This design was run with a modified .lib file in place of the original IHP SG13G2 PDK's. Gate delays, capacitances and power were changed (see the excerpt below), so these are not the results of the original IHP SG13G2. The PDK's .lef, .gds and wire RC files are unchanged.

==> src/rtl/lms_i2s_tx_if.sv <==
// Sample input bus of the I2S transmitter: filtered word plus one-cycle write strobe.
interface lms_i2s_tx_if #(
  parameter int SAMPLE_SIZE = 16
);
  logic [SAMPLE_SIZE-1:0] din;
  logic                   valid_in;

  modport master (output din, output valid_in);
  modport slave  (input  din, input  valid_in);
endinterface

==> src/rtl/lms_i2s_tx.sv <==
// I2S master transmitter: buffers mono samples in a small FIFO and sends each
// word MSB-first in both left and right slots, with all link clocks derived
// from clk. Underrun and overrun are reported as sticky flags.
module lms_i2s_tx #(
  parameter int SAMPLE_SIZE = 16,
  parameter int SLOT_BITS   = 32,
  parameter int BCLK_HALF   = 18,
  parameter int FIFO_DEPTH  = 4
) (
  input  logic                          clk,
  input  logic                          nrst,
  input  logic                          en,
  input  logic                          clr_flags,
  lms_i2s_tx_if.slave                   smp,
  output logic                          bclk,
  output logic                          lrclk,
  output logic                          sdata,
  output logic [$clog2(FIFO_DEPTH):0]   fifo_level,
  output logic                          underrun,
  output logic                          overrun
);

  localparam int PW = $clog2(2 * SLOT_BITS);
  localparam int SW = $clog2(SLOT_BITS);
  localparam int CW = $clog2(BCLK_HALF);
  localparam int AW = $clog2(FIFO_DEPTH);
  localparam int LW = AW + 1;
  localparam logic [PW-1:0] P_LAST = PW'(2 * SLOT_BITS - 1);

  logic [CW-1:0]          cnt;
  logic [PW-1:0]          p;
  logic [PW-1:0]          p_next;
  logic [PW-1:0]          p_slot;
  logic [SW-1:0]          bit_idx;
  logic [SLOT_BITS-1:0]   slot_word;
  logic [SAMPLE_SIZE-1:0] cur_word;
  logic [SAMPLE_SIZE-1:0] mem [FIFO_DEPTH];
  logic [AW-1:0]          wptr;
  logic [AW-1:0]          rptr;
  logic                   tc;
  logic                   fall;
  logic                   load;
  logic                   pop;
  logic                   push;
  logic                   full;
  logic                   empty;
  logic                   lr_next;
  logic                   bit_next;

  // Decode the fall event, next bit position, and the next slot bit/word-select.
  always_comb begin
    tc        = (cnt == CW'(BCLK_HALF - 1));
    fall      = en && tc && bclk;
    p_next    = (p == P_LAST) ? '0 : p + 1'b1;
    p_slot    = (p_next >= PW'(SLOT_BITS)) ? p_next - PW'(SLOT_BITS) : p_next;
    bit_idx   = SW'(SLOT_BITS - 1) - SW'(p_slot);
    slot_word = SLOT_BITS'(cur_word) << (SLOT_BITS - SAMPLE_SIZE);
    bit_next  = slot_word[bit_idx];
    lr_next   = (p_next >= PW'(SLOT_BITS - 1)) && (p_next <= PW'(2 * SLOT_BITS - 2));
    load      = fall && (p_next == P_LAST);
    full      = (fifo_level == LW'(FIFO_DEPTH));
    empty     = (fifo_level == '0);
    pop       = load && !empty;
    // A pop in the same cycle frees a slot, so a full FIFO still takes the write.
    push      = smp.valid_in && (!full || pop);
  end

  // Bit-clock divider and serial link outputs; en low parks the link at frame start.
  always_ff @(posedge clk or negedge nrst) begin
    if (!nrst) begin
      cnt   <= '0;
      bclk  <= 1'b0;
      lrclk <= 1'b0;
      sdata <= 1'b0;
      p     <= P_LAST;
    end else if (!en) begin
      cnt   <= '0;
      bclk  <= 1'b0;
      lrclk <= 1'b0;
      sdata <= 1'b0;
      p     <= P_LAST;
    end else if (tc) begin
      cnt  <= '0;
      bclk <= ~bclk;
      if (bclk) begin
        p     <= p_next;
        lrclk <= lr_next;
        sdata <= bit_next;
      end
    end else begin
      cnt <= cnt + 1'b1;
    end
  end

  // Frame word register: reloaded at the last bit of each frame, zero on underrun.
  always_ff @(posedge clk or negedge nrst) begin
    if (!nrst) begin
      cur_word <= '0;
    end else if (load) begin
      cur_word <= pop ? mem[rptr] : '0;
    end
  end

  // FIFO storage; contents need no reset since level gates every read.
  always_ff @(posedge clk) begin
    if (push) begin
      mem[wptr] <= smp.din;
    end
  end

  // FIFO pointers and occupancy.
  always_ff @(posedge clk or negedge nrst) begin
    if (!nrst) begin
      wptr       <= '0;
      rptr       <= '0;
      fifo_level <= '0;
    end else begin
      if (push) wptr <= wptr + 1'b1;
      if (pop)  rptr <= rptr + 1'b1;
      case ({push, pop})
        2'b10:   fifo_level <= fifo_level + 1'b1;
        2'b01:   fifo_level <= fifo_level - 1'b1;
        default: fifo_level <= fifo_level;
      endcase
    end
  end

  // Sticky error flags; a set event overrides a clear in the same cycle.
  always_ff @(posedge clk or negedge nrst) begin
    if (!nrst) begin
      underrun <= 1'b0;
      overrun  <= 1'b0;
    end else begin
      if (load && empty)                        underrun <= 1'b1;
      else if (clr_flags)                       underrun <= 1'b0;
      if (smp.valid_in && full && !pop)         overrun  <= 1'b1;
      else if (clr_flags)                       overrun  <= 1'b0;
    end
  end

endmodule

==> src/flat_wrapper.sv <==
// flat-port wrapper written by rule: the top's interface ports become plain ports
module lms_i2s_tx_flat 
#(
  parameter int SAMPLE_SIZE = 16,
  parameter int SLOT_BITS   = 32,
  parameter int BCLK_HALF   = 18,
  parameter int FIFO_DEPTH  = 4
)
  (clk, nrst, en, clr_flags, bclk, lrclk, sdata, fifo_level, underrun, overrun, smp_din, smp_valid_in);
  lms_i2s_tx_if #(.SAMPLE_SIZE(SAMPLE_SIZE)) smp_i ();
  input  logic clk;
  input  logic nrst;
  input  logic en;
  input  logic clr_flags;
  output logic bclk;
  output logic lrclk;
  output logic sdata;
  output logic [$clog2(FIFO_DEPTH):0] fifo_level;
  output logic underrun;
  output logic overrun;
  input wire logic [$bits(smp_i.din)-1:0] smp_din;
  input wire logic [$bits(smp_i.valid_in)-1:0] smp_valid_in;
  assign smp_i.din = smp_din;
  assign smp_i.valid_in = smp_valid_in;
  lms_i2s_tx #(.SAMPLE_SIZE(SAMPLE_SIZE), .SLOT_BITS(SLOT_BITS), .BCLK_HALF(BCLK_HALF), .FIFO_DEPTH(FIFO_DEPTH)) u_core (.clk(clk), .nrst(nrst), .en(en), .clr_flags(clr_flags), .smp(smp_i), .bclk(bclk), .lrclk(lrclk), .sdata(sdata), .fifo_level(fifo_level), .underrun(underrun), .overrun(overrun));
endmodule
==> config.mk <==
export PLATFORM = ihp-sg13g2
export DESIGN_NAME = lms_i2s_tx_flat
export DESIGN_NICKNAME = d
export VERILOG_FILES = /design/src/rtl/lms_i2s_tx_if.sv /design/src/rtl/lms_i2s_tx.sv /design/src/flat_wrapper.sv
export SDC_FILE = /design/constraint.sdc
export NUM_CORES = 1
export LEC_CHECK = 0
export BUFFER_PORTS_ARGS = -buffer_cell sg13g2_buf_1
export CORE_MARGIN = 17
export CORE_UTILIZATION = 33
export CTS_CLUSTER_DIAMETER = 40
export DETAILED_ROUTE_END_ITERATION = 10
export LIB_FILES = /design/modified/sg13g2_stdcell_typ_1p20V_25C.lib
export PLACE_DENSITY_LB_ADDON = 0.12
export RECOVER_POWER = 100
export SKIP_CTS_REPAIR_TIMING = 1
export SYNTH_ARGS = -nofsm -noshare
export SYNTH_HDL_FRONTEND = slang
export SYNTH_SLANG_ARGS = --single-unit
==> constraint.sdc <==
create_clock -name clk -period 2.2 [get_ports clk]
set_clock_uncertainty 0.2 [all_clocks]
set_input_delay 0.44 -clock clk [delete_from_list [all_inputs] [get_ports clk]]
set_output_delay 0.44 -clock clk [all_outputs]
set_load 0.01 [all_outputs]
==> ihp-sg13g2_excerpts/config.mk <==
# Excerpt of ihp-sg13g2/config.mk
# The design's config.mk overrides what is set with ?=.
export DONT_USE_CELLS += \
sg13g2_lgcp_1 \
sg13g2_sighold \
sg13g2_slgcp_1 \
sg13g2_dfrbp_2
export IO_PLACER_V ?= Metal2
export IO_PLACER_H ?= Metal3
export MIN_ROUTING_LAYER    ?= Metal2
export MAX_ROUTING_LAYER    ?= Metal5
==> ihp-sg13g2_excerpts/tech.lef <==
# Excerpt of ihp-sg13g2/lef/sg13g2_tech.lef
LAYER Metal1
  TYPE ROUTING ;
  DIRECTION HORIZONTAL ;
  PITCH 0.42 ;
  WIDTH 0.16 ;
END Metal1
LAYER Metal2
  TYPE ROUTING ;
  DIRECTION VERTICAL ;
  PITCH 0.48 ;
  WIDTH 0.20 ;
END Metal2
LAYER Metal3
  TYPE ROUTING ;
  DIRECTION HORIZONTAL ;
  PITCH 0.42 ;
  WIDTH 0.20 ;
END Metal3
LAYER Metal4
  TYPE ROUTING ;
  DIRECTION VERTICAL ;
  PITCH 0.48 ;
  WIDTH 0.20 ;
END Metal4
LAYER Metal5
  TYPE ROUTING ;
  DIRECTION HORIZONTAL ;
  PITCH 0.42 ;
  WIDTH 0.20 ;
END Metal5
# Excerpt of ihp-sg13g2/lef/sg13g2_stdcell.lef
SITE CoreSite
  CLASS CORE ;
  SIZE 0.48 BY 3.78 ;
END CoreSite
==> ihp-sg13g2_excerpts/setRC.tcl <==
# Excerpt of ihp-sg13g2/setRC.tcl
# kohm/um and pF/um, for estimates until the routed wires are extracted.
set_layer_rc -layer Metal2 -resistance 2.53519E-03 -capacitance 1.69121E-04
set_layer_rc -layer Metal3 -resistance 1.54329E-03 -capacitance 1.82832E-04
set_layer_rc -layer Metal4 -resistance 6.31424E-04 -capacitance 1.66454E-04
set_layer_rc -layer Metal5 -resistance 6.84051E-04 -capacitance 8.57431E-05
set_wire_rc -signal -resistance 2.07259E-03 -capacitance 1.73072E-04
set_wire_rc -clock -resistance 2.48603E-03 -capacitance 1.44812E-04
==> ihp-sg13g2_excerpts/modified/cells.lib <==
/* modified .lib (not the original values) */
/* An excerpt, not the whole library; the values are the modified ones that the flow read. It holds,
   for a selection of cell families, the type with the most instances after synthesis of the first
   run. Some cells of the worst setup path after synthesis of the first run are included. Delay
   tables are given for some arcs of that path, cut to the rows and columns near its slews and
   loads. Of an arc's conditions, only those that set its delay on the path are kept. The other
   tables are samples, cut to their first index points. Everything else is left out. */
/* /design/modified/sg13g2_stdcell_typ_1p20V_25C.lib (modified) */
library (sg13g2_stdcell_typ_1p20V_25C) {
  delay_model : table_lookup;
  capacitive_load_unit (1,pf);
  leakage_power_unit : "1pW";
  time_unit : "1ns";
  voltage_unit : "1V";
  nom_voltage : 1.2;
  power_lut_template (POWER_7x7ds1) {
    variable_1 : input_transition_time;
    variable_2 : total_output_net_capacitance;
  }
  lu_table_template (TIMING_DELAY_7x7ds1) {
    variable_1 : input_net_transition;
    variable_2 : total_output_net_capacitance;
  }
  power_lut_template (passive_POWER_7x1ds1) {
    variable_1 : input_transition_time;
  }
  cell (sg13g2_a21oi_1) {
    area : 9.072;
    cell_leakage_power : 140.807;
    pin (Y) {
      direction : "output";
      function : "!((A1*A2)+B1)";
    }
    pin (A1) {
      direction : "input";
      capacitance : 0.00277281;
    }
    pin (A2) {
      direction : "input";
      capacitance : 0.00280553;
    }
    pin (B1) {
      direction : "input";
      capacitance : 0.00264803;
    }
  }
  cell (sg13g2_a21oi_2) {
    area : 14.5152;
    pin (Y) {
      direction : "output";
      function : "!((A1*A2)+B1)";
      timing () {
        related_pin : "A2";
        timing_sense : negative_unate;
        timing_type : combinational;
        cell_fall (TIMING_DELAY_7x7ds1) {
          index_1 ("0.0186, 0.0966");
          index_2 ("0.001, 0.0468");
          values ( \
            "0.0390961, 0.132408", \
            "0.0659525, 0.1683" \
          );
        }
      }
    }
    pin (A1) {
      direction : "input";
      capacitance : 0.005348;
    }
    pin (A2) {
      direction : "input";
      capacitance : 0.00559386;
    }
    pin (B1) {
      direction : "input";
      capacitance : 0.0051889;
    }
  }
  cell (sg13g2_and3_1) {
    area : 12.7008;
    cell_leakage_power : 305.057;
    pin (X) {
      direction : "output";
      function : "(A*B*C)";
      timing () {
        related_pin : "B";
        timing_sense : positive_unate;
        timing_type : combinational;
        cell_rise (TIMING_DELAY_7x7ds1) {
          index_1 ("0.0186, 0.0966, 0.174");
          index_2 ("0.001, 0.0234");
          values ( \
            "0.126854, 0.223452", \
            "0.16612, 0.26364", \
            "0.195272, 0.294924" \
          );
        }
      }
    }
    pin (A) {
      direction : "input";
      capacitance : 0.00294144;
    }
    pin (B) {
      direction : "input";
      capacitance : 0.00291672;
    }
    pin (C) {
      direction : "input";
      capacitance : 0.00292608;
    }
  }
  cell (sg13g2_buf_1) {
    area : 7.2576;
    cell_leakage_power : 246.007;
    pin (X) {
      direction : "output";
      function : "A";
    }
    pin (A) {
      direction : "input";
      capacitance : 0.00239919;
    }
  }
  cell (sg13g2_buf_16) {
    area : 45.36;
    pin (X) {
      direction : "output";
      function : "A";
      timing () {
        related_pin : "A";
        timing_sense : positive_unate;
        timing_type : combinational;
        cell_rise (TIMING_DELAY_7x7ds1) {
          index_1 ("0.0186, 0.0966");
          index_2 ("0.001, 0.3744, 0.624");
          values ( \
            "0.038619, 0.08966, 0.120062", \
            "0.0645909, 0.116455, 0.146793" \
          );
        }
      }
    }
    pin (A) {
      direction : "input";
      capacitance : 0.0180729;
    }
  }
  cell (sg13g2_dfrbpq_1) {
    area : 48.9888;
    cell_leakage_power : 602.409;
    pin (Q) {
      direction : "output";
      function : "IQ";
      timing () {
        related_pin : "CLK";
        timing_sense : non_unate;
        timing_type : rising_edge;
        cell_fall (TIMING_DELAY_7x7ds1) {
          index_1 ("0.0186, 0.0966, 0.174");
          index_2 ("0.001, 0.0234");
          values ( \
            "0.157371, 0.2133", \
            "0.195732, 0.25179", \
            "0.221521, 0.277549" \
          );
        }
      }
    }
    pin (CLK) {
      direction : "input";
      capacitance : 0.0034621;
      internal_power () {
        rise_power (passive_POWER_7x1ds1) {
          index_1 ("0.0186, 0.0966");
          values ( \
            "0.0144713, 0.0139653" \
          );
        }
      }
    }
    pin (D) {
      direction : "input";
      capacitance : 0.00177452;
    }
    pin (RESET_B) {
      direction : "input";
      capacitance : 0.00635832;
    }
    ff (IQ,IQN) {
      clear : "RESET_B'";
      clocked_on : "CLK";
      next_state : "D";
    }
  }
  cell (sg13g2_inv_1) {
    area : 5.4432;
    cell_leakage_power : 115.926;
    pin (Y) {
      direction : "output";
      function : "!(A)";
      timing () {
        related_pin : "A";
        timing_sense : negative_unate;
        timing_type : combinational;
        cell_rise (TIMING_DELAY_7x7ds1) {
          index_1 ("0.0186, 0.0966");
          index_2 ("0.001, 0.0234, 0.039");
          values ( \
            "0.0203591, 0.0840479, 0.126856", \
            "0.0394351, 0.126105, 0.170619" \
          );
        }
      }
    }
    pin (A) {
      direction : "input";
      capacitance : 0.00318287;
    }
  }
  cell (sg13g2_mux2_1) {
    area : 18.144;
    cell_leakage_power : 283.29;
    pin (X) {
      direction : "output";
      function : "(!S*A0)+(S*A1)";
      timing () {
        related_pin : "S";
        timing_sense : negative_unate;
        timing_type : combinational;
        when : "(A0 * !A1)";
        cell_fall (TIMING_DELAY_7x7ds1) {
          index_1 ("0.0186, 0.0966");
          index_2 ("0.001, 0.0234");
          values ( \
            "0.108113, 0.159654", \
            "0.134154, 0.185638" \
          );
        }
      }
      internal_power () {
        related_pin : "S";
        rise_power (POWER_7x7ds1) {
          index_1 ("0.0186, 0.0966");
          index_2 ("0.001, 0.0234");
          values ( \
            "0.0159751, 0.016645", \
            "0.0158144, 0.0164502" \
          );
        }
      }
    }
    pin (A0) {
      direction : "input";
      capacitance : 0.0035313;
    }
    pin (A1) {
      direction : "input";
      capacitance : 0.00366345;
    }
    pin (S) {
      direction : "input";
      capacitance : 0.00641389;
    }
  }
  cell (sg13g2_nand2_1) {
    area : 7.2576;
    cell_leakage_power : 149.492;
    pin (Y) {
      direction : "output";
      function : "!(A*B)";
      timing () {
        related_pin : "A";
        timing_sense : negative_unate;
        timing_type : combinational;
        cell_rise (TIMING_DELAY_7x7ds1) {
          index_1 ("0.0186, 0.0966");
          index_2 ("0.001, 0.0234, 0.039");
          values ( \
            "0.0179472, 0.0686196, 0.102776", \
            "0.0345274, 0.102315, 0.13769" \
          );
        }
      }
    }
    pin (A) {
      direction : "input";
      capacitance : 0.00349198;
    }
    pin (B) {
      direction : "input";
      capacitance : 0.00360353;
    }
  }
  cell (sg13g2_nor2_1) {
    area : 7.2576;
    cell_leakage_power : 92.8743;
    pin (Y) {
      direction : "output";
      function : "!(A+B)";
    }
    pin (A) {
      direction : "input";
      capacitance : 0.00361841;
    }
    pin (B) {
      direction : "input";
      capacitance : 0.00347368;
    }
  }
  cell (sg13g2_nor4_1) {
    area : 10.8864;
    pin (Y) {
      direction : "output";
      function : "!(A+B+C+D)";
      timing () {
        related_pin : "D";
        timing_sense : negative_unate;
        timing_type : combinational;
        cell_rise (TIMING_DELAY_7x7ds1) {
          index_1 ("0.0186, 0.0966");
          index_2 ("0.001, 0.0234, 0.039");
          values ( \
            "0.0677183, 0.32365, 0.497887", \
            "0.0909534, 0.347852, 0.522904" \
          );
        }
      }
    }
    pin (A) {
      direction : "input";
      capacitance : 0.00355423;
    }
    pin (B) {
      direction : "input";
      capacitance : 0.00357357;
    }
    pin (C) {
      direction : "input";
      capacitance : 0.00353707;
    }
    pin (D) {
      direction : "input";
      capacitance : 0.00337078;
    }
  }
  cell (sg13g2_o21ai_1) {
    area : 9.072;
    cell_leakage_power : 136.771;
    pin (Y) {
      direction : "output";
      function : "!((A1+A2)*B1)";
      timing () {
        related_pin : "A1";
        timing_sense : negative_unate;
        timing_type : combinational;
        cell_rise (TIMING_DELAY_7x7ds1) {
          index_1 ("0.0186, 0.0966");
          index_2 ("0.001, 0.0234");
          values ( \
            "0.0588205, 0.196792", \
            "0.0839065, 0.225308" \
          );
        }
      }
      internal_power () {
        related_pin : "B1";
        rise_power (POWER_7x7ds1) {
          index_1 ("0.0186, 0.0966, 0.174");
          index_2 ("0.001, 0.0234, 0.039");
          values ( \
            "0.00172614, 0.00224959, 0.00224182", \
            "0.00156982, 0.00200902, 0.00204874", \
            "0.00172095, 0.00186158, 0.00200056" \
          );
        }
      }
    }
    pin (A1) {
      direction : "input";
      capacitance : 0.00364127;
    }
    pin (A2) {
      direction : "input";
      capacitance : 0.00360785;
    }
    pin (B1) {
      direction : "input";
      capacitance : 0.0034664;
    }
  }
  cell (sg13g2_or4_1) {
    area : 14.5152;
    cell_leakage_power : 134.038;
    pin (X) {
      direction : "output";
      function : "(A+B+C+D)";
      timing () {
        related_pin : "A";
        timing_sense : positive_unate;
        timing_type : combinational;
        cell_rise (TIMING_DELAY_7x7ds1) {
          index_1 ("0.0186, 0.0966");
          index_2 ("0.001, 0.0234");
          values ( \
            "0.068901, 0.139935", \
            "0.112843, 0.18372" \
          );
        }
      }
    }
    pin (A) {
      direction : "input";
      capacitance : 0.00258785;
    }
    pin (B) {
      direction : "input";
      capacitance : 0.00249715;
    }
    pin (C) {
      direction : "input";
      capacitance : 0.00246439;
    }
    pin (D) {
      direction : "input";
      capacitance : 0.00238229;
    }
  }
  cell (sg13g2_tiehi) {
    area : 7.2576;
    cell_leakage_power : 88.8411;
    pin (L_HI) {
      direction : "output";
      function : "1";
    }
  }
  cell (sg13g2_xnor2_1) {
    area : 14.5152;
    cell_leakage_power : 432.383;
    pin (Y) {
      direction : "output";
      function : "!(A^B)";
      timing () {
        related_pin : "A";
        timing_sense : non_unate;
        timing_type : combinational;
        cell_rise (TIMING_DELAY_7x7ds1) {
          index_1 ("0.0186, 0.0966");
          index_2 ("0.001, 0.0234");
          values ( \
            "0.0402531, 0.137947", \
            "0.060634, 0.161751" \
          );
        }
      }
    }
    pin (A) {
      direction : "input";
      capacitance : 0.00736454;
    }
    pin (B) {
      direction : "input";
      capacitance : 0.00666569;
    }
  }
}
The following results are with the modified .lib, not the original.
# ---- Word level (Yosys, flattened, before mapping)
# Memory sizes are Yosys's and may differ from the RTL's.
# Cells that the tools add are included.
dict set report op_classes {
  add_sub_neg 8
  n_lt_le_gt_ge 4
  eq_ne 8
  mux 24
  n_bitwise 1
  reduce_logical 18
}
# op count
set ops {}
lappend ops {{two-way mux 6 bit} 4}
lappend ops {{two-way mux 16 bit} 1}
lappend ops {{two-way mux 5 bit} 3}
lappend ops {{two-way mux 1 bit} 14}
lappend ops {{equality test 6 bit, second input constant} 2}
lappend ops {{logical AND 1 bit} 9}
lappend ops {{adder 6 x 1 -> 6 bit, second input constant} 1}
lappend ops {{greater-or-equal comparator 6 x 5 -> 1 bit, second input constant} 1}
lappend ops {{greater-or-equal comparator 6 bit, second input constant} 1}
lappend ops {{less-or-equal comparator 6 bit, second input constant} 1}
lappend ops {{< comparator 5 x 6 -> 1 bit, second input constant} 1}
lappend ops {{one-hot mux 3 bit (2 select lines)} 1}
lappend ops {{nonzero test 2 bit} 3}
lappend ops {{adder 5 x 1 -> 5 bit, second input constant} 1}
lappend ops {{binary-select mux 1 bit (select 5 bit)} 1}
lappend ops {{equality test 5 bit, second input constant} 1}
lappend ops {{subtractor 5 x 1 -> 5 bit, second input constant} 1}
lappend ops {{subtractor 5 bit, first input constant} 1}
lappend ops {{adder 2 x 1 -> 2 bit, second input constant} 2}
lappend ops {{!= test 2 x 1 -> 1 bit, second input constant} 2}
lappend ops {{adder 3 x 1 -> 3 bit, second input constant} 1}
lappend ops {{equality test 3 bit, second input constant} 1}
lappend ops {{logical NOT 1 bit} 3}
lappend ops {{logical NOT 3 bit} 1}
lappend ops {{other kinds (6)} 6}
dict set report totals {
  regBits 39
  mem_bits_rw 64
  output_inout_bits 8
  elab_cells 75
  mem_count 1
}
# name depth width rd rd_ports_with_merged_regs wr line_no
set mem_list {}
lappend mem_list {u_core.mem 4 16 1 0 1 lms_i2s_tx.sv:37} ;# logic [SAMPLE_SIZE-1:0] mem [FIFO_DEPTH];

# ---- Depth between registers and ports, before layout
# Gate-level depths: netlist of the first run.
dict set report depth {
  depth_word 10
  ltp_mapped 9
}

# ---- Worst setup path before layout of the first run
# OpenSTA, ideal clock, no wires.
dict set report synth_timing {
  path_kind {flip-flop to flip-flop}
  from {reg u_core.p[2]}
  to {mem u_core.mem[2][0]}
  setup_time_ns 0.122
  arrival_ns 1.199
  required_time_ns 1.878
  path_slack_ns 0.679
  path_stages_with_launch 10
  path_buffers 4
  cell_sequence {dfrbpq_1 > buf_16 > nor4_2 > and3_1 > buf_4 > a21oi_2 > nor4_1 > buf_4 > buf_16 > mux2_1}
}
dict set report synth_between {
  elab_chain_len 9
}
# item line_no
set synth_lines {}
lappend synth_lines {{from (decl)} lms_i2s_tx.sv:31} ;# logic [PW-1:0] p;
lappend synth_lines {{from (signal assigned)} lms_i2s_tx.sv:86} ;# p <= p_next;
lappend synth_lines {{adder 6 x 1 -> 6 bit / equality test 6 bit (equally long branches)} lms_i2s_tx.sv:54} ;# p_next = (p == P_LAST) ? '0 : p + 1'b1;
lappend synth_lines {{two-way mux 6 bit (*)} lms_i2s_tx.sv:54}
lappend synth_lines {{equality test 6 bit (*)} lms_i2s_tx.sv:60} ;# load = fall && (p_next == P_LAST);
lappend synth_lines {{logical AND 1 bit (*)} lms_i2s_tx.sv:60}
lappend synth_lines {{logical AND 1 bit (*)} lms_i2s_tx.sv:63} ;# pop = load && !empty;
lappend synth_lines {{logical OR 1 bit (*)} lms_i2s_tx.sv:65} ;# push = smp.valid_in && (!full || pop);
lappend synth_lines {{logical AND 1 bit (*)} lms_i2s_tx.sv:65}
lappend synth_lines {{two-way mux 1 bit (*)} lms_i2s_tx.sv:106} ;# if (push) begin
lappend synth_lines {{two-way mux 1 bit (not written as such) (*)} lms_i2s_tx.sv:107} ;# mem[wptr] <= smp.din;
lappend synth_lines {{to (decl)} lms_i2s_tx.sv:37}
# Every way passes the cells marked *; elsewhere a longest branch is shown, timed or not.

# ---- Final worst setup path of the first run
dict set report layout_timing {
  from {reg u_core.p[2]}
  to {mem u_core.mem[0][9]}
}
# Same word-level chain as after synthesis.

# ---- The excerpt's cells in the synthesized netlist of the first run
# cell count area_um2
set synth_cell_usage {}
lappend synth_cell_usage {dfrbpq_1 103 5045.8}
lappend synth_cell_usage {mux2_1 66 1197.5}
lappend synth_cell_usage {nand2_1 30 217.7}
lappend synth_cell_usage {o21ai_1 27 244.9}
lappend synth_cell_usage {inv_1 24 130.6}
lappend synth_cell_usage {nor2_1 19 137.9}
lappend synth_cell_usage {a21oi_1 12 108.9}
lappend synth_cell_usage {xnor2_1 9 130.6}
lappend synth_cell_usage {buf_1 9 65.3}
lappend synth_cell_usage {buf_16 4 181.4}
lappend synth_cell_usage {and3_1 3 38.1}
lappend synth_cell_usage {or4_1 2 29.0}
lappend synth_cell_usage {nor4_1 2 21.8}
lappend synth_cell_usage {a21oi_2 1 14.5}
lappend synth_cell_usage {tiehi 1 7.3}
lappend synth_cell_usage {{types not in the excerpt (18)} 65 1291.8}
lappend synth_cell_usage {total 377 8863.3}

# ---- Worst setup path after synthesis of the first run, arc by arc
# OpenSTA, ideal clock, no wires.
dict set report synth_launch {
  path_kind {flip-flop to flip-flop}
  launch_clk_at_ns 0.0000
}
# cell pins edge_in_out input_transition_ns load_pF arc_delay_ns t_out_ns
set synth_path_arcs {}
lappend synth_path_arcs {dfrbpq_1 {CLK -> Q} {rise -> fall} 0.0000 0.0178 0.1901 0.1901}
lappend synth_path_arcs {buf_16 {A -> X} {fall -> fall} 0.0638 0.0320 0.0622 0.2523}
lappend synth_path_arcs {nor4_2 {A -> Y} {fall -> rise} 0.0162 0.0132 0.1745 0.4268}
lappend synth_path_arcs {and3_1 {B -> X} {rise -> rise} 0.1646 0.0041 0.2055 0.6322}
lappend synth_path_arcs {buf_4 {A -> X} {rise -> rise} 0.0500 0.0219 0.0723 0.7045}
lappend synth_path_arcs {a21oi_2 {A2 -> Y} {rise -> fall} 0.0277 0.0211 0.0836 0.7882}
lappend synth_path_arcs {nor4_1 {D -> Y} {fall -> rise} 0.0845 0.0041 0.1228 0.9110}
lappend synth_path_arcs {buf_4 {A -> X} {rise -> rise} 0.1300 0.0572 0.1190 1.0300}
lappend synth_path_arcs {buf_16 {A -> X} {rise -> rise} 0.0520 0.0647 0.0585 1.0885}
lappend synth_path_arcs {mux2_1 {S -> X} {rise -> fall} 0.0216 0.0018 0.1109 1.1994}
dict set report synth_capture {
  arrival_ns 1.1994
  required_time_ns 1.8781
  path_slack_ns 0.6786
}

The following results are with the modified .lib, not the original.
==> impl_metrics.yaml, run 1 <==
synth:
  yosysMostFrequentCell: "dfrbpq_1"
  synth_cells: 377
  syn_avg_cell_area_um2: 23.51
  seq_area_frac_synth: 0.5693
  synthTopCellsByArea: "dfrbpq_1, mux2_1, mux4_1"
  synth_seq_cells: 103
  synth_area_um2: 8863
  synth_ff_type: "dfrbpq_1"
  ys_top_cells_by_count: "dfrbpq_1, mux2_1, nand2_1"
  yosys_warnings: 1
  synthDistinctLibCells: 33
  yosys.area.top_type: "dfrbpq_1"
  synth_top_cell_area_share: 0.5693
detailed_routing:
  via_per_inst: 5.980
  wl_metal4_um: 154
  drt-total-wl_um: 13780
  ant_nets: 0
  firstDrtPassIters: 4
  wl_metal3_um: 6377
  drt-metal2-wl_um: 7246
  drt-initial-drc-count: 131
  num_vias: 2996
  drc_errors: 0
  post_drt_wl_per_cell_um: 27.50
die:
  die_area_um2: 39160
  placementRows: 42
  io_pins: 29
  taps: 0
  fp.dieW_um: 197.9
  core_area_um2: 25910
  start_util: 0.3421
  dieHeight_um: 197.9
layout:
  antenna_cells: 0
  drive_above_1_share: 0.05988
  layout.nets: 515
  area_growth_pct: 15.11
critical_path:
  cp_data_required_time_ps: 2080
  arrival_ps: 1860
  worst-path-max-fanout: 8
  endpoint_kind: "flop"
  crit_type: "reg -> reg"
  worstSetupStartpointType: "flop"
sta:
  hold_violations: 0
  post-route-min-period_ps: 1982
  fanout_violations: 1
  fin_setup_tns_ps: 0
  final-max-slew-violation-count: 0
  setup_viol: 0
  period_share: 0.9007
  grt_setup_unrepaired: "false"
  tightest_slew_ps: 732.9
  slew_headroom: 0.7077
  fin_ws_ps: 218.4
  max_freq_mhz: 504.6
grt:
  grt_usage: 0.05050
  metal4_usage: 0
  grt_max_degree: 17
  first_global_vias: 3369
  antenna_found_initial: 0
  top_usage_layer: "Metal2"
  gr-total-overflow: 0
  grtUsagemetal3: 0.08582
  grt_pass1_wl_um: 22150
  grt_use_metal2: 0.1196
pwr:
  ir_drop_uv: 9386
  powerDensity_nw_per_um2: 794.8
  p_leak_nw: 1583
  power_w: 0.008109
clocking:
  htree_levels: 4
  clk_latency_ps: 200
  numCtsBuffers: 17
  clock_path_buffers: 2
  cts_root_buf: "buf_8"
  cts_tree: "built"
  clock_sinks: 103
  clk_pin_slew_ps: 20
status:
  status: "complete, but fails checks"
  violations: "fanout limit"
place:
  port_buffers: 28
  dp_slack_ps: 301.7
  dp_hpwl_um: 10210
  place_congestion: 0.4585
run:
  maxCapViolCount: 0
hold_path:
  hold_path_class: "reg -> reg"
-- per-layer routing --
layer	vias up	part of all wire
Metal5	-	0
Metal4	0	0.011
Metal3	28	0.46
Metal2	1360	0.53
Metal1	1608	-
-- state kept, by name, summed over array words and instances (netlist names) --
signal,flops
u_core.bclk,1
u_core.mem,64
u_core.sdata,1
u_core.wptr,2
u_core.underrun,1
u_core.overrun,1
u_core.fifo_level,3
u_core.p,6
u_core.lrclk,1
u_core.cnt,5
u_core.cur_word,16
u_core.rptr,2
-- critical path, cell delays in order (launching register included) --
cell and delay [ps]:
dfrbpq_1 250, nor4_2 240, and3_1 320, a21oi_2 160
or4_1 340, buf_1 210, mux2_1 140
-- layout make-up --
class	instances	area (um2)
tie	64	464.5
inverter	24	130.6
multi-input combinational	225	3251
sequential	103	5046
timing repair buffer	59	430.0
clock buffer	26	880.0
fill	1582	15710
-- kinds of logic after synthesis --
group,Yosys count,share of synthesized area
DFF,103,0.5693
AOI/OAI and AO/OA,45,0.04851
xor gates and xnor gates,13,0.02129
other,1,0.0008188
muxes,85,0.2168
and+or+nand+nor,82,0.08147
buffers and inverters,48,0.06182
-- final timing paths --
check	start	endpoint	slack [ps]	cells after the start
setup / recovery	u_core.p[2]	u_core.mem[0][9]	220	6
hold / removal	u_core.underrun	u_core.underrun	80	2
setup reg to reg	u_core.p[2]	u_core.mem[0][9]	220	6
hold reg to reg	u_core.underrun	u_core.underrun	80	2
max in group asynchronous	nrst	u_core.cur_word[1]	1140	3
min in group asynchronous	nrst	u_core.p[1]	280	1
-- cell usage in the layout (no fill, tap or decap), types with 3 or more instances in the layout --
cell,instances
a21oi_1,12
and3_1,3
buf_1,58
buf_16,16
buf_4,9
dfrbpq_1,103
inv_1,24
mux2_1,66
mux4_1,19
nand2_1,30
nand2b_1,4
nand3_1,6
nor2_1,19
nor2b_1,3
nor3_1,4
nor4_1,3
o21ai_1,27
tiehi,64
xnor2_1,9
xor2_1,4
-- report_power, final --
group	switching, W	internal (W)	total [W]
Sequential	0.000262	0.00443	0.00469
Combinational	0.000384	0.000999	0.00138
Clock	0.000631	0.00140	0.00203
-- metrics by stage --
step	instances	hold slack [ps]	instance area, um2	util
floorplan	440	73.88	9321	-
CTS	501	85.42	10220	0.3945
detailed placement	475	76.14	9342	0.3606
global placement	475	74.50	9342	0.3606
global route	501	103.9	10200	0.3938
finish	501	81.35	10200	0.3938
(Power assumes the default switching activity.)
==> inputs of run 2 (changes only) <==
CORE_MARGIN = 24   (was 17)
CORE_UTILIZATION = 35   (was 33)
The following results are with the modified .lib, not the original.
==> impl_metrics.yaml, run 2 (synthesis gave the netlist of run 1 again) <==
status:
  status: "complete, but fails checks"
  violations: "fanout limit"
pwr:
  p_int_w: 0.006838
  swShare: 0.1560
  p_switching_w: 0.001264
  powerDensity_nw_per_um2: 791.2
  pwr-share-clk: 0.249
  pwr-share-comb: 0.171
  ir_drop_uv: 5896
  p_leak_nw: 1469
  p_seq_frac: 0.580
sta:
  fin_setup_tns_ps: 0
  slew_headroom: 0.7140
  final-max-slew-violation-count: 0
  hold_violations: 0
  max_freq_mhz: 521.4
  tightest_slew_ps: 717.1
  fanout_violations: 1
  post-route-min-period_ps: 1918
  grt_setup_unrepaired: "false"
  period_share: 0.8718
  setup_viol: 0
run:
  maxCapViolCount: 0
die:
  fp.dieW_um: 207.1
  dieHeight_um: 207.1
  io_pins: 29
  start_util: 0.3600
  placementRows: 41
  core_area_um2: 24620
  taps: 0
  die_area_um2: 42900
grt:
  gr-total-overflow: 0
  grt_usage: 0.04641
  antenna_found_initial: 0
  grt_pass1_wl_um: 21860
  first_global_vias: 3259
  grt_max_degree: 17
layout:
  multi_input_area_um2: 3248
  top_register: "u_core.mem"
  drive_above_1_share: 0.05720
  antenna_cells: 0
  fill_cells: 1455
  layout_common_cells: "dfrbpq_1, mux2_1, buf_1, tiehi, nand2_1"
  reg_top3: "u_core.mem x64, u_core.cur_word x16, u_core.p x6"
  layout_commonest_cell: "dfrbpq_1"
  layout.nets: 521
  largest_register_ffs: 64
  final_cells: 507
  regArea_um2: 5046
  area_growth_pct: 15.56
critical_path:
  endpoint: "u_core.cur_word[11]"
  startpoint: "u_core.cnt[0]"
  cp_data_required_time_ps: 2070
  r2r-start: "u_core.cnt[0]"
  rr_worst_depth: 6
  arrival_ps: 1790
  crit_type: "reg -> reg"
  worst-path-max-fanout: 8
  endpoint_kind: "flop"
  r2r_slack_ps: 280
  r2r_end: "u_core.cur_word[11]"
  worstSetupStartpointType: "flop"
detailed_routing:
  post_drt_wl_per_cell_um: 27.70
  wl_metal4_um: 95
  num_vias: 2991
  drt-initial-drc-count: 143
  drt-total-wl_um: 14050
  highest_layer: "Metal4"
  wl_metal3_um: 6444
  via_per_inst: 5.899
  drc_errors: 0
  ant_nets: 0
  drt-metal2-wl_um: 7505
  firstDrtPassIters: 4
clocking:
  numCtsBuffers: 17
  htree_levels: 4
  clk_latency_ps: 200
  clock_path_buffers: 2
  clk_pin_slew_ps: 20
  cts_root_buf: "buf_8"
  cts_tree: "built"
  clock_sinks: 103
hold_path:
  hold_path_class: "reg -> reg"
  hold_depth: 2
place:
  place_inst: 481
  dp_hpwl_um: 10580
  place_congestion: 0.4512
  port_buffers: 28
[run 2: cell count changes in the layout (fill, tap and decap cells not counted)]
cell,delta
buf_1,+6
nor2b_1,+1
nor2b_2,-1
[run 2: power by group through the flow]
| stage | clock, W | sequential, W | combinational (W) |
|---|---|---|---|
| floorplan | 0 | 0.00464 | 0.00129 |
| global placement | 0 | 0.00472 | 0.00140 |
| detailed placement | 0 | 0.00473 | 0.00141 |
| CTS | 0.00205 | 0.00471 | 0.00142 |
| global route | 0.00212 | 0.00476 | 0.00150 |
| finish | 0.00202 | 0.00470 | 0.00139 |
[run 2: critical path, cell delays in order, from the launching register on]
cell and delay [ps]:
dfrbpq_1 220, nor2b_1 190, nand4_1 230, nor4_1 630, buf_1 210, nand2_1 60, o21ai_1 40
[run 2: metrics by stage]
stage / utilization / area [um2] / hold slack (ps) / setup slack, ps / total power, W
final: 0.4160 / 10240 / 83.04 / 281.9 / 0.008103
after global routing: 0.4160 / 10240 / 100.8 / 72.07 / 0.008372
after CTS: 0.4168 / 10260 / 88.05 / 260.4 / 0.008182
after detailed placement: 0.3810 / 9382 / 82.29 / 273.3 / 0.006140
after global placement: 0.3810 / 9382 / 75.97 / 307.1 / 0.006120
after floorplan: - / 9321 / 73.88 / 678.7 / 0.005933
[run 2: layout make-up]
class,instances,area share
tie cells,64,0.04535
flip-flops and latches,103,0.4926
inverters,24,0.01275
repair buffers,65,0.04624
clock buffers,26,0.08592
multi-input cells,225,0.3171
[run 2: worst min-delay path by stage]
stage	start	end	slack, ps
final	u_core.underrun	u_core.underrun	80
after global routing	u_core.sdata	u_core.sdata	100
after CTS	u_core.lrclk	u_core.lrclk	90
after detailed placement	u_core.lrclk	u_core.lrclk	80
after global placement	u_core.sdata	u_core.sdata	80
after floorplan	u_core.wptr[0]	u_core.wptr[0]	70
[run 2: routing by layer]
metal   up-vias  GRT usage
Metal5        -          0
Metal4        0          0
Metal3       28    0.07821
Metal2     1354     0.1108
Metal1     1609          -
==> inputs of run 3 (changes only) <==
RECOVER_POWER = 50   (was 100)
The following results are with the modified .lib, not the original.
==> impl_metrics.yaml, run 3 (synthesis gave the netlist of run 1 again) <==
grt:
  grt_pass1_wl_um: 21860
  gr-total-overflow: 0
  grt_usage: 0.04641
  first_global_vias: 3259
  grt_max_degree: 17
  antenna_found_initial: 0
detailed_routing:
  num_vias: 2983
  post_drt_wl_per_cell_um: 27.73
  drt-metal2-wl_um: 7536
  drt-initial-drc-count: 145
  ant_nets: 0
  drt-total-wl_um: 14060
  firstDrtPassIters: 4
  drc_errors: 0
  highest_layer: "Metal4"
  wl_metal3_um: 6431
  wl_metal4_um: 89
  via_per_inst: 5.884
critical_path:
  r2r-start: "u_core.cnt[0]"
  r2r_slack_ps: 280
  worst-path-max-fanout: 8
  cp_data_required_time_ps: 2070
  endpoint_kind: "flop"
  r2r_end: "u_core.cur_word[11]"
  rr_worst_depth: 6
  slowest_delay_ps: 630
  critPathSlowestCell: "nor4_1"
  crit_path_cell_trace: "nor2b_1 > nand4_1 > nor4_1 > buf_1 > nand2_1 > o21ai_1"
  crit_type: "reg -> reg"
  worstSetupStartpointType: "flop"
  arrival_ps: 1790
die:
  placementRows: 41
  die_area_um2: 42900
  taps: 0
  fp.dieW_um: 207.1
  io_pins: 29
  dieHeight_um: 207.1
  start_util: 0.3600
  core_area_um2: 24620
sta:
  fin_ws_ps: 283.7
  slew_headroom: 0.7155
  grt_setup_unrepaired: "false"
  final-max-slew-violation-count: 0
  fanout_violations: 1
  tightest_slew_ps: 713.3
  post-route-min-period_ps: 1916
  hold_violations: 0
  period_share: 0.8710
  setup_viol: 0
  max_freq_mhz: 521.8
  fin_setup_tns_ps: 0
layout:
  antenna_cells: 0
  drive_above_1_share: 0.06312
  top_register: "u_core.mem"
  layout_commonest_cell: "dfrbpq_1"
  layout.nets: 521
  area_growth_pct: 15.62
  reg_top3: "u_core.mem x64, u_core.cur_word x16, u_core.p x6"
  largest_register_ffs: 64
  layout_common_cells: "dfrbpq_1, mux2_1, tiehi, buf_1, nand2_1"
status:
  violations: "fanout limit"
  status: "complete, but fails checks"
pwr:
  powerDensity_nw_per_um2: 791.5
  ir_drop_uv: 5893
  p_leak_nw: 1469
run:
  maxCapViolCount: 0
place:
  place_congestion: 0.4512
  port_buffers: 28
  dp_slack_ps: 273.3
  dp_hpwl_um: 10580
clocking:
  clock_path_buffers: 2
  cts_root_buf: "buf_8"
  clk_latency_ps: 200
  htree_levels: 4
  cts_tree: "built"
  clk_pin_slew_ps: 20
  clock_sinks: 103
  numCtsBuffers: 17
hold_path:
  hold_path_class: "reg -> reg"
  hold_end: "u_core.underrun"
  hold_depth: 2
  min_from: "u_core.underrun"
[run 3: changes by cell type in the layout (fill, tap and decap cells not counted)]
cell and delta:
buf_1 -3, buf_2 +3
[run 3: metal layers]
metal	track usage	vias to the layer above
Metal5	0	-
Metal3	0.07821	26
Metal4	0	0
Metal1	-	1609
Metal2	0.1108	1348
[run 3: worst max-delay path, delay by kind of cell, from the launching register on]
kind / cells / cell delay [ps]
and+or+nand+nor: 4 / 1110
DFF: 1 / 220
buffers and inverters: 1 / 210
AOI/OAI and AO/OA: 1 / 40
[run 3: how the worst max path moves through the flow]
stage                                to  slack (ps)  cells after the start          start
CTS                    u_core.mem[3][8]         260                      6    u_core.p[2]
global route        u_core.cur_word[11]          70                      6  u_core.cnt[0]
detailed placement     u_core.mem[3][8]         270                      6    u_core.p[2]
floorplan              u_core.mem[2][0]         680                      9    u_core.p[2]
finish              u_core.cur_word[11]         280                      6  u_core.cnt[0]
global placement      u_core.mem[3][11]         310                      6    u_core.p[2]
[run 3: cell type report]
cell class	count	area (um2)
fillers	1453	14380
tie cells	64	464.5
inverters	24	130.6
flip-flops and latches	103	5046
clock buffers	26	880.0
repair buffers	65	479.0
multi-input cells	225	3248
[run 3: report_power, final]
group | switching (W) | internal, W
clock | 0.000618 | 0.00140
sequential | 0.000265 | 0.00443
combinational | 0.000383 | 0.00101
total | 0.00127 | 0.00684
[run 3: per-stage QoR]
step	std cells	hold slack [ps]	util	cell area (um2)	total power [W]
3_5_place_dp	481	82.29	0.3810	9382	0.006140
3_3_place_gp	481	75.97	0.3810	9382	0.006120
6_report	507	83.04	0.4162	10250	0.008111
5_1_grt	507	100.8	0.4162	10250	0.008377
2_1_floorplan	440	73.88	-	9321	0.005933
4_1_cts	507	88.05	0.4168	10260	0.008182
